### src/rtl/instruction_fetch.sv
// ----------------------------------------------------------------------------
// instruction_fetch
//
// Fetch-stage front end. Drives the program counter into a synchronous,
// byte-addressed instruction memory with one cycle of read latency, and
// buffers the returned instructions in a small in-order queue of
// {pc, instr} pairs. Decode pulls from that queue with a valid/ready
// handshake.
//
// A redirect (branch/jump) flushes the queue and any read in flight, then
// restarts fetch at the new address. When memory flags an out-of-range
// fetch (mem_stop), fetching halts. Once the queue has drained,
// fetch_done is raised.
//
// Parameters
//   DEPTH     instruction queue entries (power of two, >= 2)
//   RESET_PC  PC after reset (word aligned)
//
// Ports
//   clk             clock, all state changes on its rising edge
//   rstn            asynchronous active-low reset
//   mem_pc          fetch address to memory (always equal to pc_reg)
//   mem_instr       memory read data, valid the cycle after the address
//   mem_stop        out-of-range flag, same timing as mem_instr
//   redirect_valid  flush and restart fetch at redirect_pc
//   redirect_pc     restart address (bits [1:0] ignored)
//   out_valid       queue head valid toward decode
//   out_ready       decode accepts the head this cycle
//   out_instr       head instruction (0 when out_valid is low)
//   out_pc          PC of head instruction (0 when out_valid is low)
//   fetch_done      stop seen and queue empty
// ----------------------------------------------------------------------------
module instruction_fetch #(
  parameter int          DEPTH    = 4,
  parameter logic [31:0] RESET_PC = 32'h0
) (
  input  logic        clk,
  input  logic        rstn,
  output logic [31:0] mem_pc,
  input  logic [31:0] mem_instr,
  input  logic        mem_stop,
  input  logic        redirect_valid,
  input  logic [31:0] redirect_pc,
  output logic        out_valid,
  input  logic        out_ready,
  output logic [31:0] out_instr,
  output logic [31:0] out_pc,
  output logic        fetch_done
);

  localparam int PTR_W = $clog2(DEPTH);
  localparam int CNT_W = PTR_W + 1;

  // The limit is held one bit wider than count, so that count + inflight
  // never wraps.
  localparam logic [CNT_W:0] DEPTH_LIMIT = (CNT_W + 1)'(DEPTH);

  typedef enum logic [1:0] {
    S_FETCH,
    S_DRAIN,
    S_DONE
  } state_t;

  typedef struct packed {
    logic [31:0] pc;
    logic [31:0] instr;
  } entry_t;

  // --------------------------------------------------------------------------
  // State
  // --------------------------------------------------------------------------
  state_t             state;
  state_t             state_next;
  logic [31:0]        pc_reg;
  logic               inflight;
  logic [31:0]        inflight_pc;
  entry_t             queue [DEPTH];
  logic [PTR_W-1:0]   head;
  logic [PTR_W-1:0]   tail;
  logic [CNT_W-1:0]   count;

  // --------------------------------------------------------------------------
  // Per-cycle decisions
  // --------------------------------------------------------------------------
  logic               pop;
  logic               push;
  logic               resp_stop;
  logic               issue;
  logic [CNT_W:0]     occupancy;
  logic [CNT_W-1:0]   count_after;
  logic [31:0]        redirect_aligned;
  logic               unused_redirect_bits;

  assign redirect_aligned     = {redirect_pc[31:2], 2'b00};
  assign unused_redirect_bits = ^redirect_pc[1:0];

  assign out_valid = (count != '0);
  assign pop       = out_valid && out_ready;

  // A response that comes back in a redirect cycle belongs to the old path.
  // It is dropped rather than queued.
  assign push      = inflight && !mem_stop && !redirect_valid;
  assign resp_stop = inflight && mem_stop;

  // Credit counts queued entries plus the read still in flight. A pop frees
  // its slot only from the next cycle. This keeps the check purely
  // registered, and the queue can never overflow.
  assign occupancy = {1'b0, count} + {{CNT_W{1'b0}}, inflight};

  // Issuing stops in the same cycle the stop response arrives, so nothing
  // is in flight once fetching has halted.
  assign issue = (state == S_FETCH) && !redirect_valid && !resp_stop
              && (occupancy < DEPTH_LIMIT);

  assign count_after = count
                     + {{(CNT_W-1){1'b0}}, push}
                     - {{(CNT_W-1){1'b0}}, pop};

  // --------------------------------------------------------------------------
  // FSM: state register
  // --------------------------------------------------------------------------
  always_ff @(posedge clk or negedge rstn) begin
    if (!rstn) begin
      state <= S_FETCH;
    end else begin
      state <= state_next;
    end
  end

  // --------------------------------------------------------------------------
  // FSM: next state
  // --------------------------------------------------------------------------
  // NOTE: combinational blocks use blocking '=' and assign every output a
  // default first, so no path leaves a value held (no latch). Clocked blocks
  // use '<=' only, so all registers update together at the edge.
  always_comb begin
    state_next = state;
    if (redirect_valid) begin
      state_next = S_FETCH;
    end else begin
      unique case (state)
        S_FETCH: begin
          // If the stop lands while the last entry pops, skip DRAIN.
          if (resp_stop) begin
            state_next = (count_after == '0) ? S_DONE : S_DRAIN;
          end
        end
        S_DRAIN: begin
          if (count_after == '0) begin
            state_next = S_DONE;
          end
        end
        S_DONE:  state_next = S_DONE;
        default: state_next = S_FETCH;
      endcase
    end
  end

  // --------------------------------------------------------------------------
  // PC and in-flight tracking
  // --------------------------------------------------------------------------
  always_ff @(posedge clk or negedge rstn) begin
    if (!rstn) begin
      pc_reg      <= RESET_PC;
      inflight    <= 1'b0;
      inflight_pc <= '0;
    end else if (redirect_valid) begin
      pc_reg   <= redirect_aligned;
      inflight <= 1'b0;
    end else if (issue) begin
      inflight    <= 1'b1;
      inflight_pc <= pc_reg;
      pc_reg      <= pc_reg + 32'd4;
    end else begin
      inflight <= 1'b0;
    end
  end

  // --------------------------------------------------------------------------
  // Queue pointers and occupancy
  // --------------------------------------------------------------------------
  always_ff @(posedge clk or negedge rstn) begin
    if (!rstn) begin
      head  <= '0;
      tail  <= '0;
      count <= '0;
    end else if (redirect_valid) begin
      head  <= '0;
      tail  <= '0;
      count <= '0;
    end else begin
      if (push) tail <= tail + PTR_W'(1);
      if (pop)  head <= head + PTR_W'(1);
      count <= count_after;
    end
  end

  // --------------------------------------------------------------------------
  // Queue storage
  // --------------------------------------------------------------------------
  // NOTE: the storage array has no reset. An entry is only ever read when
  // count marks it valid, so resetting count and the pointers is enough.
  always_ff @(posedge clk) begin
    if (push) begin
      queue[tail] <= '{pc: inflight_pc, instr: mem_instr};
    end
  end

  // --------------------------------------------------------------------------
  // Outputs
  // --------------------------------------------------------------------------
  assign mem_pc     = pc_reg;
  assign out_instr  = out_valid ? queue[head].instr : '0;
  assign out_pc     = out_valid ? queue[head].pc    : '0;
  assign fetch_done = (state == S_DONE);

endmodule

### config.mk
export PLATFORM = ihp-sg13g2
export DESIGN_NAME = instruction_fetch
export DESIGN_NICKNAME = d
export VERILOG_FILES = /design/src/rtl/instruction_fetch.sv
export SDC_FILE = /design/constraint.sdc
export NUM_CORES = 1
export LEC_CHECK = 0
export ABC_AREA = 0
export ABC_CLOCK_PERIOD_IN_PS = 3000
export BUFFER_PORTS_ARGS = -buffer_cell sg13g2_buf_2
export CAP_MARGIN = 10
export CORE_ASPECT_RATIO = 0.6
export CORE_UTILIZATION = 40
export CTS_CLUSTER_DIAMETER = 80
export DETAILED_ROUTE_END_ITERATION = 10
export PLACE_DENSITY = 0.71
export SLEW_MARGIN = 20
export SYNTH_ARGS = -nofsm -noshare
export SYNTH_HDL_FRONTEND = slang
export SYNTH_SLANG_ARGS = --single-unit
export TNS_END_PERCENT = 10
### constraint.sdc
create_clock -name clk -period 3 [get_ports clk]
set_input_delay 0.45 -clock clk [delete_from_list [all_inputs] [get_ports clk]]
set_output_delay 0.45 -clock clk [all_outputs]
set_load 0.02 [all_outputs]
==> results of run 1 <==
per-stage QoR:
stage / util / total power, mW / hold WS, ns / setup slack (ns) / instance area, um2
after global routing: 0.490 / 12.7 / 0.306 / 0.619 / 32200
after CTS: 0.490 / 12.4 / 0.303 / 0.771 / 32200
after floorplan: - / 8.27 / 0.292 / 1.62 / 28600
after detailed placement: 0.456 / 8.72 / 0.309 / 0.838 / 29900
final: 0.490 / 12.3 / 0.314 / 0.817 / 32200
after global placement: 0.456 / 8.67 / 0.308 / 0.848 / 29900
cell families after synthesis:
group	count (synthesis)	share of synthesized area
compound gates	51	0.0174
xor+xnor	33	0.0179
buf+inv	97	0.0450
flops	318	0.581
mux	334	0.272
other cells	2	0.000541
simple gates	187	0.0664
synth_stat cells (7+ instances only):
cell type,n,area share
inv_1,15,0.0030
nand3_1,13,0.0044
nor3_1,12,0.0041
a21oi_1,7,0.0024
buf_2,19,0.0064
buf_1,24,0.0065
o21ai_1,42,0.014
nor2_1,8,0.0022
buf_4,18,0.0097
dfrbpq_1,318,0.58
buf_8,20,0.018
xnor2_1,22,0.012
mux4_1,62,0.088
nand2_1,48,0.013
nor2b_1,63,0.021
mux2_1,271,0.18
xor2_1,11,0.0060
registers in the layout (all words and copies together), names as in the netlist:
| register | cells |
|---|---|
| inflight | 1 |
| state | 2 |
| tail | 2 |
| mem_pc | 30 |
| queue | 248 |
| count | 3 |
| head | 2 |
| inflight_pc | 30 |
per-layer routing:
| metal | vias up | part of all wire | global-route usage |
|---|---|---|---|
| Metal1 | 4716 | - | - |
| Metal2 | 4080 | 0.54 | 0.176 |
| Metal3 | 43 | 0.46 | 0.122 |
| Metal4 | 0 | 0.0031 | 0.000247 |
| Metal5 | - | 0 | 0 |
worst paths after layout:
path                                         from                    endpoint  slack, ns
max                            count[1]$_DFF_PN0_                out_instr[0]       0.82
min                        queue[2][58]$_DFFE_PP_      queue[2][58]$_DFFE_PP_       0.31
max reg2reg                    inflight$_DFF_PN0_      queue[0][45]$_DFFE_PP_       1.09
min reg2reg                queue[2][58]$_DFFE_PP_      queue[2][58]$_DFFE_PP_       0.31
max in group asynchronous                    rstn  inflight_pc[8]$_DFFE_PN0P_       1.78
min in group asynchronous                    rstn      mem_pc[16]$_DFFE_PN0P_       0.44
power by group:
part | total [mW] | switching [mW] | internal, mW
registers | 7.17 | 0.353 | 6.82
logic | 1.50 | 0.531 | 0.969
clock network | 3.63 | 1.25 | 2.38
total | 12.3 | 2.13 | 10.2
worst reg2reg max path, stage by stage (launching register included):
cell and delay, ns:
dfrbpq_1 0.22, nor2b_2 0.16, nand2b_1 0.21, nor3_1 0.51, buf_4 0.28, buf_1 0.21, mux2_1 0.21
final cells by class:
class                   instances  share of cell area
flip-flops and latches        318               0.484
multi-input cells             605               0.312
repair buffers                273              0.0749
clock buffers                  49              0.0691
tie cells                     252              0.0569
inverters                      15             0.00254
clock inverters                 1            0.000226
==> results.md, run 1 <==
- DP Wirelength: about 37,000 um
- RSZ-0062 raised after global routing: no
- Worst Hold Depth: 1
- Power per Cell Area: 383 mW/mm2
- Hold Path Class: flop to flop
- Core area: around 0.066 mm2
- Synth warnings: 1
- Reg2reg path depth: 6
- Ys flop type: dfrbpq_1
- Max Transition Viols Final: 0
- Initial Util: 0.409
- Startpoint Class: flop
- Vias in the first global route: a little over 10,000
- Per-cell routed wire length: between 30 and 40 um
- Later-pin clock latency in the skew report: around 0.27 ns
- CP bufs+invs: 4
- Clock sink total: 318
- Final critical-path share of the clock period: 0.728
- CP max-delay cell: nor3_1
- Fraction of layout cells with a size suffix above 1: 0.157
- Final setup fails: 0
- Most common cell after layout, fill and taps aside: dfrbpq_1
- Peak supply drop: approximately 5400 uV
- GPL Wtd Cong: 0.504
- Overflow after GRT: 0
- Most frequent cells in the layout: 318 x dfrbpq_1, 271 x mux2_1, 248 x tiehi
- Yosys reg bits: 318
- CP Capture Type: primary output
- Relative slew margins: 0.705
- Worst-path maximum fanout: 8
- Post-CTS setup buffer count: 0
- Clock skew: 0.00542 ns
- Nets: roughly 1,600
- Outcome: finished, final reports clean
- Area delta synth->final: 19.9%
- N_taps: 0
- Residual DRC count: 0
- Fmax: about 0.46 GHz
- Syn Inst Count: 1,022
- Initial antenna violation count: 0
- Register area: 0.0156 mm2
- Post-DRT Antenna Nets: 0
- Ant diodes: 0
- Clk buf depth: 3
- Area of the multi-input gates: approximately 0.01 mm2
- Final hold vios: 0
- CTS tree: built
- Clock root cell: buf_16
- Hold buffer count at cts: 0
- Crit-path most repeated cell: buf_2
- Minimum clock period: ~2.2 ns
- IO Pins: between 150 and 200
- Inst Count DP: 1,463
- All-Layer GR Usage: 0.0733
- First-pass GRT wire length: 74,500 um
- Req. time, crit path: between 2 and 3 ns
- Least-Margin Pin Slew: 0.739 ns
- Max-Cap Viols: 0
- Vias/cell: 5.84
- Final setup TNS: 0 ns
- First-pass DRT Iterations: 4
- Max-fanout violation count: 0
- Row cnt: 52
- Die footprint: a little under 0.09 mm2
- Port Buffers: 160
- Crit path max-delay family: buffers and inverters
- Num CTS Buffers: just under 50
- Worst setup path class: flop to primary output
- DR iter-0 viols: 307
- Cell breakdown of the critical path: nor3_1, buf_2, buf_8, buf_1, nor2b_1, buf_2
- Post-CTS sizing: 0
- H-tree depth: 3
- Die width: roughly 370 um
- Final Non-Filler Cells: 1,513
- Sequential-to-total area share from yosys stat: 0.581
- Filler cell count: 3,505
- Routed vias: 8,839
- Pin count of the biggest net entering global routing: 9
- Crit path depth: 6
- Synthesized area: ~0.027 mm2
- Die Ht: 236 um
- Metal3 routed wirelength: 22,000 um
- Max stage delay on crit path: between 0.4 and 0.5 ns
- DR WL Metal4: between 150 and 200 um
- CP arrival: approximately 1.7 ns
- Post-synth cell types: 35
- Static Leakage: 2320 nW
- Mean Syn Cell Area: 26.3 um2
- Metal2 wire length: 26,200 um
- Final wirelength: 48,400 um
- Reg clk slew, reported paths: 0.03 ns
Power figures use the tool's default switching activity.
==> inputs of run 2 (changes only) <==
Settings changed: ABC_CLOCK_PERIOD_IN_PS 3000 to 2100.
Clock period 3 ns to 2.1 ns, I/O delays scaled along.
==> run 2 against run 1 <==
Wire length down 0.83%. Total power up 43%. Register-to-register slack worse by 0.73 ns. Critical endpoint is now out_pc[10]. Highest routed layer unchanged. Global-route usage down 0.12 points.
==> results.md, run 2 (same netlist as run 1, synthesis figures left out) <==
- Outcome: finished, final reports clean
- Vias/cell: 5.76
- Least-Margin Pin Slew: 0.608 ns
- Req. time, crit path: between 1.5 and 2 ns
- Final instance area: 0.0323 mm2
- Final setup fails: 0
- Worst setup path class: flop to primary output
- Hold Path Class: input pin to flop
- Total power: around 18 mW
- Most frequent cells in the layout: 318 x dfrbpq_1, 271 x mux2_1, 248 x tiehi
- CTS tree: built
- Worst Hold Depth: 3
- Clock sink total: approximately 320
- Area delta synth->final: 20.3%
- Hold buffer count at cts: 0
- Overflow after GRT: 0
- First-pass DRT Iterations: 4
- Reg2reg path depth: 6
- Final critical-path share of the clock period: 0.885
- Die footprint: 0.0870 mm2
- Initial Util: 0.409
- Relative slew margins: 0.757
- Top Usage Layer GRT: Metal2
- Clock root cell: buf_16
- Final setup TNS: 0 ns
- Largest reg by FF count: queue
- Max-Cap Viols: 0
- Initial antenna violation count: 0
- Core area: 0.0657 mm2
- RSZ-0062 raised after global routing: no
- Pin count of the biggest net entering global routing: 9
- Vias in the first global route: 9,894
- Max Transition Viols Final: 0
- CP arrival: 1.54 ns
- All-Layer GR Usage: 0.0721
- Clk buf depth: 3
- Die Ht: 236 um
- Fmax: 0.538 GHz
- Static Leakage: about 2300 nW
- Num CTS Buffers: 49
- Residual DRC count: 0
- Startpoint Class: flop
- DP Wirelength: between 30,000 and 40,000 um
- First-pass GRT wire length: 73,300 um
- Power per Cell Area: 544 mW/mm2
- Die width: 369 um
- Nets: 1,596
- Row cnt: 52
- Post-DRT Antenna Nets: 0
- Per-cell routed wire length: roughly 31 um
- DP Area: 0.0300 mm2
- Most common cell after layout, fill and taps aside: dfrbpq_1
- Final hold vios: 0
- Global routing usage on Metal4: 0
- GR Layer Usage Metal3: 0.121
- H-tree depth: 3
- Ant diodes: 0
- CP Capture Type: primary output
- Port Buffers: 160
- GRT Metal2 Usage: 0.172
- Clock skew: 0.00611 ns
- Post-CTS setup buffer count: 0
- DR iter-0 viols: 354
- Peak supply drop: 5790 uV
- IO Pins: between 150 and 200
- Reg clk slew, reported paths: 0.03 ns
- Minimum clock period: 1.86 ns
- Max reg flops: 248
- Post-CTS sizing: 0
- Max-fanout violation count: 0
- Worst-path maximum fanout: 8
- GPL Wtd Cong: 0.504
- Fraction of layout cells with a size suffix above 1: 0.168
- Final wirelength: 48,000 um
- N_taps: 0
- Routed vias: 8,793
- Later-pin clock latency in the skew report: 0.27 ns
## run 2: changes by cell type in the layout (fill, tap and decap cells not counted), sizes merged
cell,before,now
buf,322,335
## run 2: critical path, cell delays in order (launching register included)
cell      delay, ns
dfrbpq_1       0.33
buf_2          0.22
buf_1          0.28
mux4_1         0.16
nor2b_1        0.15
buf_2          0.14
## run 2: final timing paths
check / startpoint / end / slack (ns)
min in group asynchronous: rstn / mem_pc[15]$_DFFE_PN0P_ / 0.28
min reg2reg: queue[3][41]$_DFFE_PP_ / queue[3][41]$_DFFE_PP_ / 0.31
min: redirect_pc[11] / mem_pc[11]$_DFFE_PN0P_ / 0.21
max reg2reg: mem_pc[3]$_DFFE_PN0P_ / mem_pc[17]$_DFFE_PN0P_ / 0.36
max in group asynchronous: rstn / inflight$_DFF_PN0_ / 1.31
max: head[1]$_DFFE_PN0P_ / out_pc[10] / 0.24
## run 2: layer usage
layer	part of all wire	up-vias	wire length, um
Metal1	-	4755	-
Metal2	0.54	3994	26100
Metal3	0.45	44	21700
Metal4	0.0036	0	174
Metal5	0	-	0
## run 2: cell type report
class,instances,area [um2]
clock buffer,49,2220
clock inverter,1,7.26
fill,3564,33400
inverter,15,81.6
multi-input combinational,605,10000
sequential,318,15600
tie,252,1830
timing repair buffer,286,2530
## run 2: stage by stage
stage          hold slack, ns  utilization  setup slack (ns)  cells
2_1_floorplan           0.292            -             0.796   1272
3_3_place_gp            0.308        0.458             0.375   1476
3_5_place_dp            0.309        0.458             0.354   1476
4_1_cts                 0.167        0.491             0.195   1526
5_1_grt                 0.178        0.491            0.0965   1526
6_report                0.209        0.491             0.242   1526
## run 2: power by group
group,internal (mW),switching (mW)
sequential,9.74,0.504
clock,3.40,1.77
combinational,1.39,0.747
total,14.5,3.02
==> inputs of run 3 (changes only) <==
Settings changed: ABC_AREA 0 to 1.
==> run 3 against run 2 <==
The flow now finishes with violations (setup timing). Flip-flop and latch count did not move. Critical path type is now flop to flop. Synthesized cell count rose by 69%. Largest power group unchanged. Critical path depth up 11.
==> results.md, run 3 <==
- Area leader, netlist: dfrbpq_1
- Worst hold slack: approximately 0.23 ns
- Final critical-path share of the clock period: 1.04
- Relative slew margins: 0.838
- Synth warnings: 1
- Static Leakage: approximately 2200 nW
- Violated checks: setup timing
- CP bufs+invs: 3
- N_taps: 0
- Pin count of the biggest net entering global routing: 9
- Reg clk slew, reported paths: 0.02 ns
- Outcome: complete, but fails checks
- Vias in the first global route: between 10,000 and 15,000
- All-Layer GR Usage: 0.0806
- FF-to-FF Start: mem_pc[4]$_DFFE_PN0P_
- Row cnt: 52
- Final worst setup slack: -0.0855 ns
- Switch share: 0.265
- Least-Margin Pin Slew: between 0.4 and 0.5 ns
- DP Wirelength: 42,800 um
- DR iter-0 viols: roughly 670
- Fraction of layout cells with a size suffix above 1: 0.114
- Clock skew: 0.00594 ns
- Nets: 2,362
- Post-DRT Antenna Nets: 0
- Post-synth cell types: 24
- Max-Cap Viols: 0
- Total power: 21.6 mW
- CP max-delay cell: dfrbpq_2
- Comb power frac: 0.247
- Worst setup path class: flop to flop
- Worst-path maximum fanout: 3
- Max reg flops: 248
- Peak supply drop: 8730 uV
- Max stage delay on crit path: roughly 0.19 ns
- Syn Inst Count: 1,723
- Crit path max-delay family: simple AND/OR/NAND/NOR gates
- CP arrival: 2.32 ns
- Global routing usage on Metal4: 0.000981
- Area share of the largest cell type after synthesis: 0.575
- Minimum clock period: 2.19 ns
- Top post-synthesis cells by count: 356 x o21ai_1, 318 x dfrbpq_1, 309 x nand2_1
- Max-fanout violation count: 0
- Final hold vios: 0
- Ant diodes: 0
- Die width: 371 um
- Routed vias: 12,600
- Clock root cell: buf_16
- Mean Syn Cell Area: 15.7 um2
- Residual DRC count: 0
- Initial antenna violation count: 0
- Min-delay src: redirect_pc[3]
- Clk pwr share: 0.241
- IO Pins: ~170
- GR Layer Usage Metal3: 0.136
- Clock sink total: 318
- Hold buffer count at cts: 0
- Max Transition Viols Final: 0
- First-pass GRT wire length: 85,400 um
- Later-pin clock latency in the skew report: around 0.27 ns
- Clk buf depth: 3
- Power per Cell Area: 645 mW/mm2
- Net Sw Power: 5.73 mW
- Final setup fails: 5
- CP Capture Type: flop
- Ys flop type: dfrbpq_1
- RSZ-0062 raised after global routing: yes
- Num CTS Buffers: 49
- Sequential-to-total area share from yosys stat: 0.575
- Initial Util: 0.411
- Most common cell in the netlist: o21ai_1
- Core area: ~0.066 mm2
- Largest reg by FF count: queue
- Synthesized area: 0.0271 mm2
- Req. time, crit path: 2.24 ns
- GRT Metal2 Usage: 0.191
- Hold Path Class: input pin to flop
- Top Usage Layer GRT: Metal2
- Vias/cell: 5.49
- Overflow after GRT: 0
- GPL Wtd Cong: 0.469
- Most common cell after layout, fill and taps aside: o21ai_1
- Yosys reg bits: 318
- Die Ht: 237 um
- Area delta synth->final: 23.9%
- Per-cell routed wire length: around 24 um
- H-tree depth: 3
- Synth top area cells: dfrbpq_1 58%, o21ai_1 12%, nand2_1 8.3%, a21oi_1 4.7%, nand2b_1 4.2%
- Die footprint: ~0.09 mm2
- CTS tree: built
- Port Buffers: 160
- Sequential power share: 0.512
- Internal Power: roughly 16 mW
- First-pass DRT Iterations: 4
- Most frequent cells in the layout: 356 x o21ai_1, 317 x dfrbpq_1, 309 x nand2_1
- Fmax: 0.458 GHz
- Startpoint Class: flop
- Crit-path most repeated cell: nor3_2
- CP startpoint: mem_pc[4]$_DFFE_PN0P_
- Cell breakdown of the critical path: nand3_1, nor3_2, nand4_1, buf_2, nor3_2, nand4_1, buf_2, nor3_2, nand4_1, nor3_2, nand4_1, nor3_2, buf_2, nand3_1, nor2b_1, o21ai_1
- Final wirelength: 54,900 um
==> run 3: layout make-up <==
class                           instances  area, um2
Multi-Input combinational cell       1110       9670
Clock inverter                          1       7.26
Sequential cell                       318      15600
Timing Repair Buffer                  396       3360
Fill cell                            3756      32400
Clock buffer                           49       2220
Tie cell                              252       1830
Inverter                              166        904
==> run 3: timing repair <==
item / 4_1_cts / 5_1_grt
resized for setup: 0 / 4
endpoints found under the setup margin: 5 / 21
endpoints found under the hold margin: 0 / 0
setup buffers: 0 / 3
pin swaps: 1 / 0
==> run 3: tightest hold or removal path, delay by kind of cell <==
family | cells | cell delay [ns]
AOI/OAI and AO/OA | 1 | 0.06
buffers and inverters | 2 | 0.09
==> run 3: power groups by stage <==
stage	clock, mW	sequential, mW	combinational (mW)
after floorplan	0	11.1	3.25
after global placement	0	11.1	5.24
after detailed placement	0	11.1	5.37
after CTS	5.26	11.1	5.40
after global routing	5.50	11.2	6.01
final	5.21	11.1	5.35
==> run 3: path summary, 6_finish.rpt <==
check / slack, ns / depth (start not counted) / end
worst max-delay path: -0.09 / 16 / mem_pc[30]$_DFFE_PN0P_
worst min-delay path: 0.23 / 3 / mem_pc[3]$_DFFE_PN0P_
worst max register to register: -0.09 / 16 / mem_pc[30]$_DFFE_PN0P_
worst min register to register: 0.28 / 2 / queue[0][30]$_DFFE_PP_
max in group asynchronous: 1.22 / 3 / mem_pc[6]$_DFFE_PN0P_
min in group asynchronous: 0.30 / 1 / mem_pc[29]$_DFFE_PN0P_
==> run 3: logic make-up after synthesis <==
kind of cell,share of synthesized area
AO/OA/AOI/OAI,0.176
XOR/XNOR,0.00857
buffers and inverters,0.0677
flip-flops,0.575
other,0.000536
AND/OR/NAND/NOR,0.172
==> run 3: routing by layer <==
layer   wire length [um]  vias to the layer above
Metal3             24900                      144
Metal1                 -                     6800
Metal5                 0                        -
Metal4               787                        0
Metal2             29200                     5640
==> run 3: through the flow <==
stage               area [um2]  worst slack (ns)  setup TNS, ns  std cells   util
detailed placement       31300           -0.0968         -0.276       2239  0.475
global route             33600            -0.332          -1.69       2292  0.509
finish                   33600           -0.0855         -0.259       2292  0.509
global placement         31300           -0.0467         -0.108       2239  0.475
floorplan                28900            -0.424          -2.16       1973      -
CTS                      33500           -0.0921         -0.314       2289  0.508
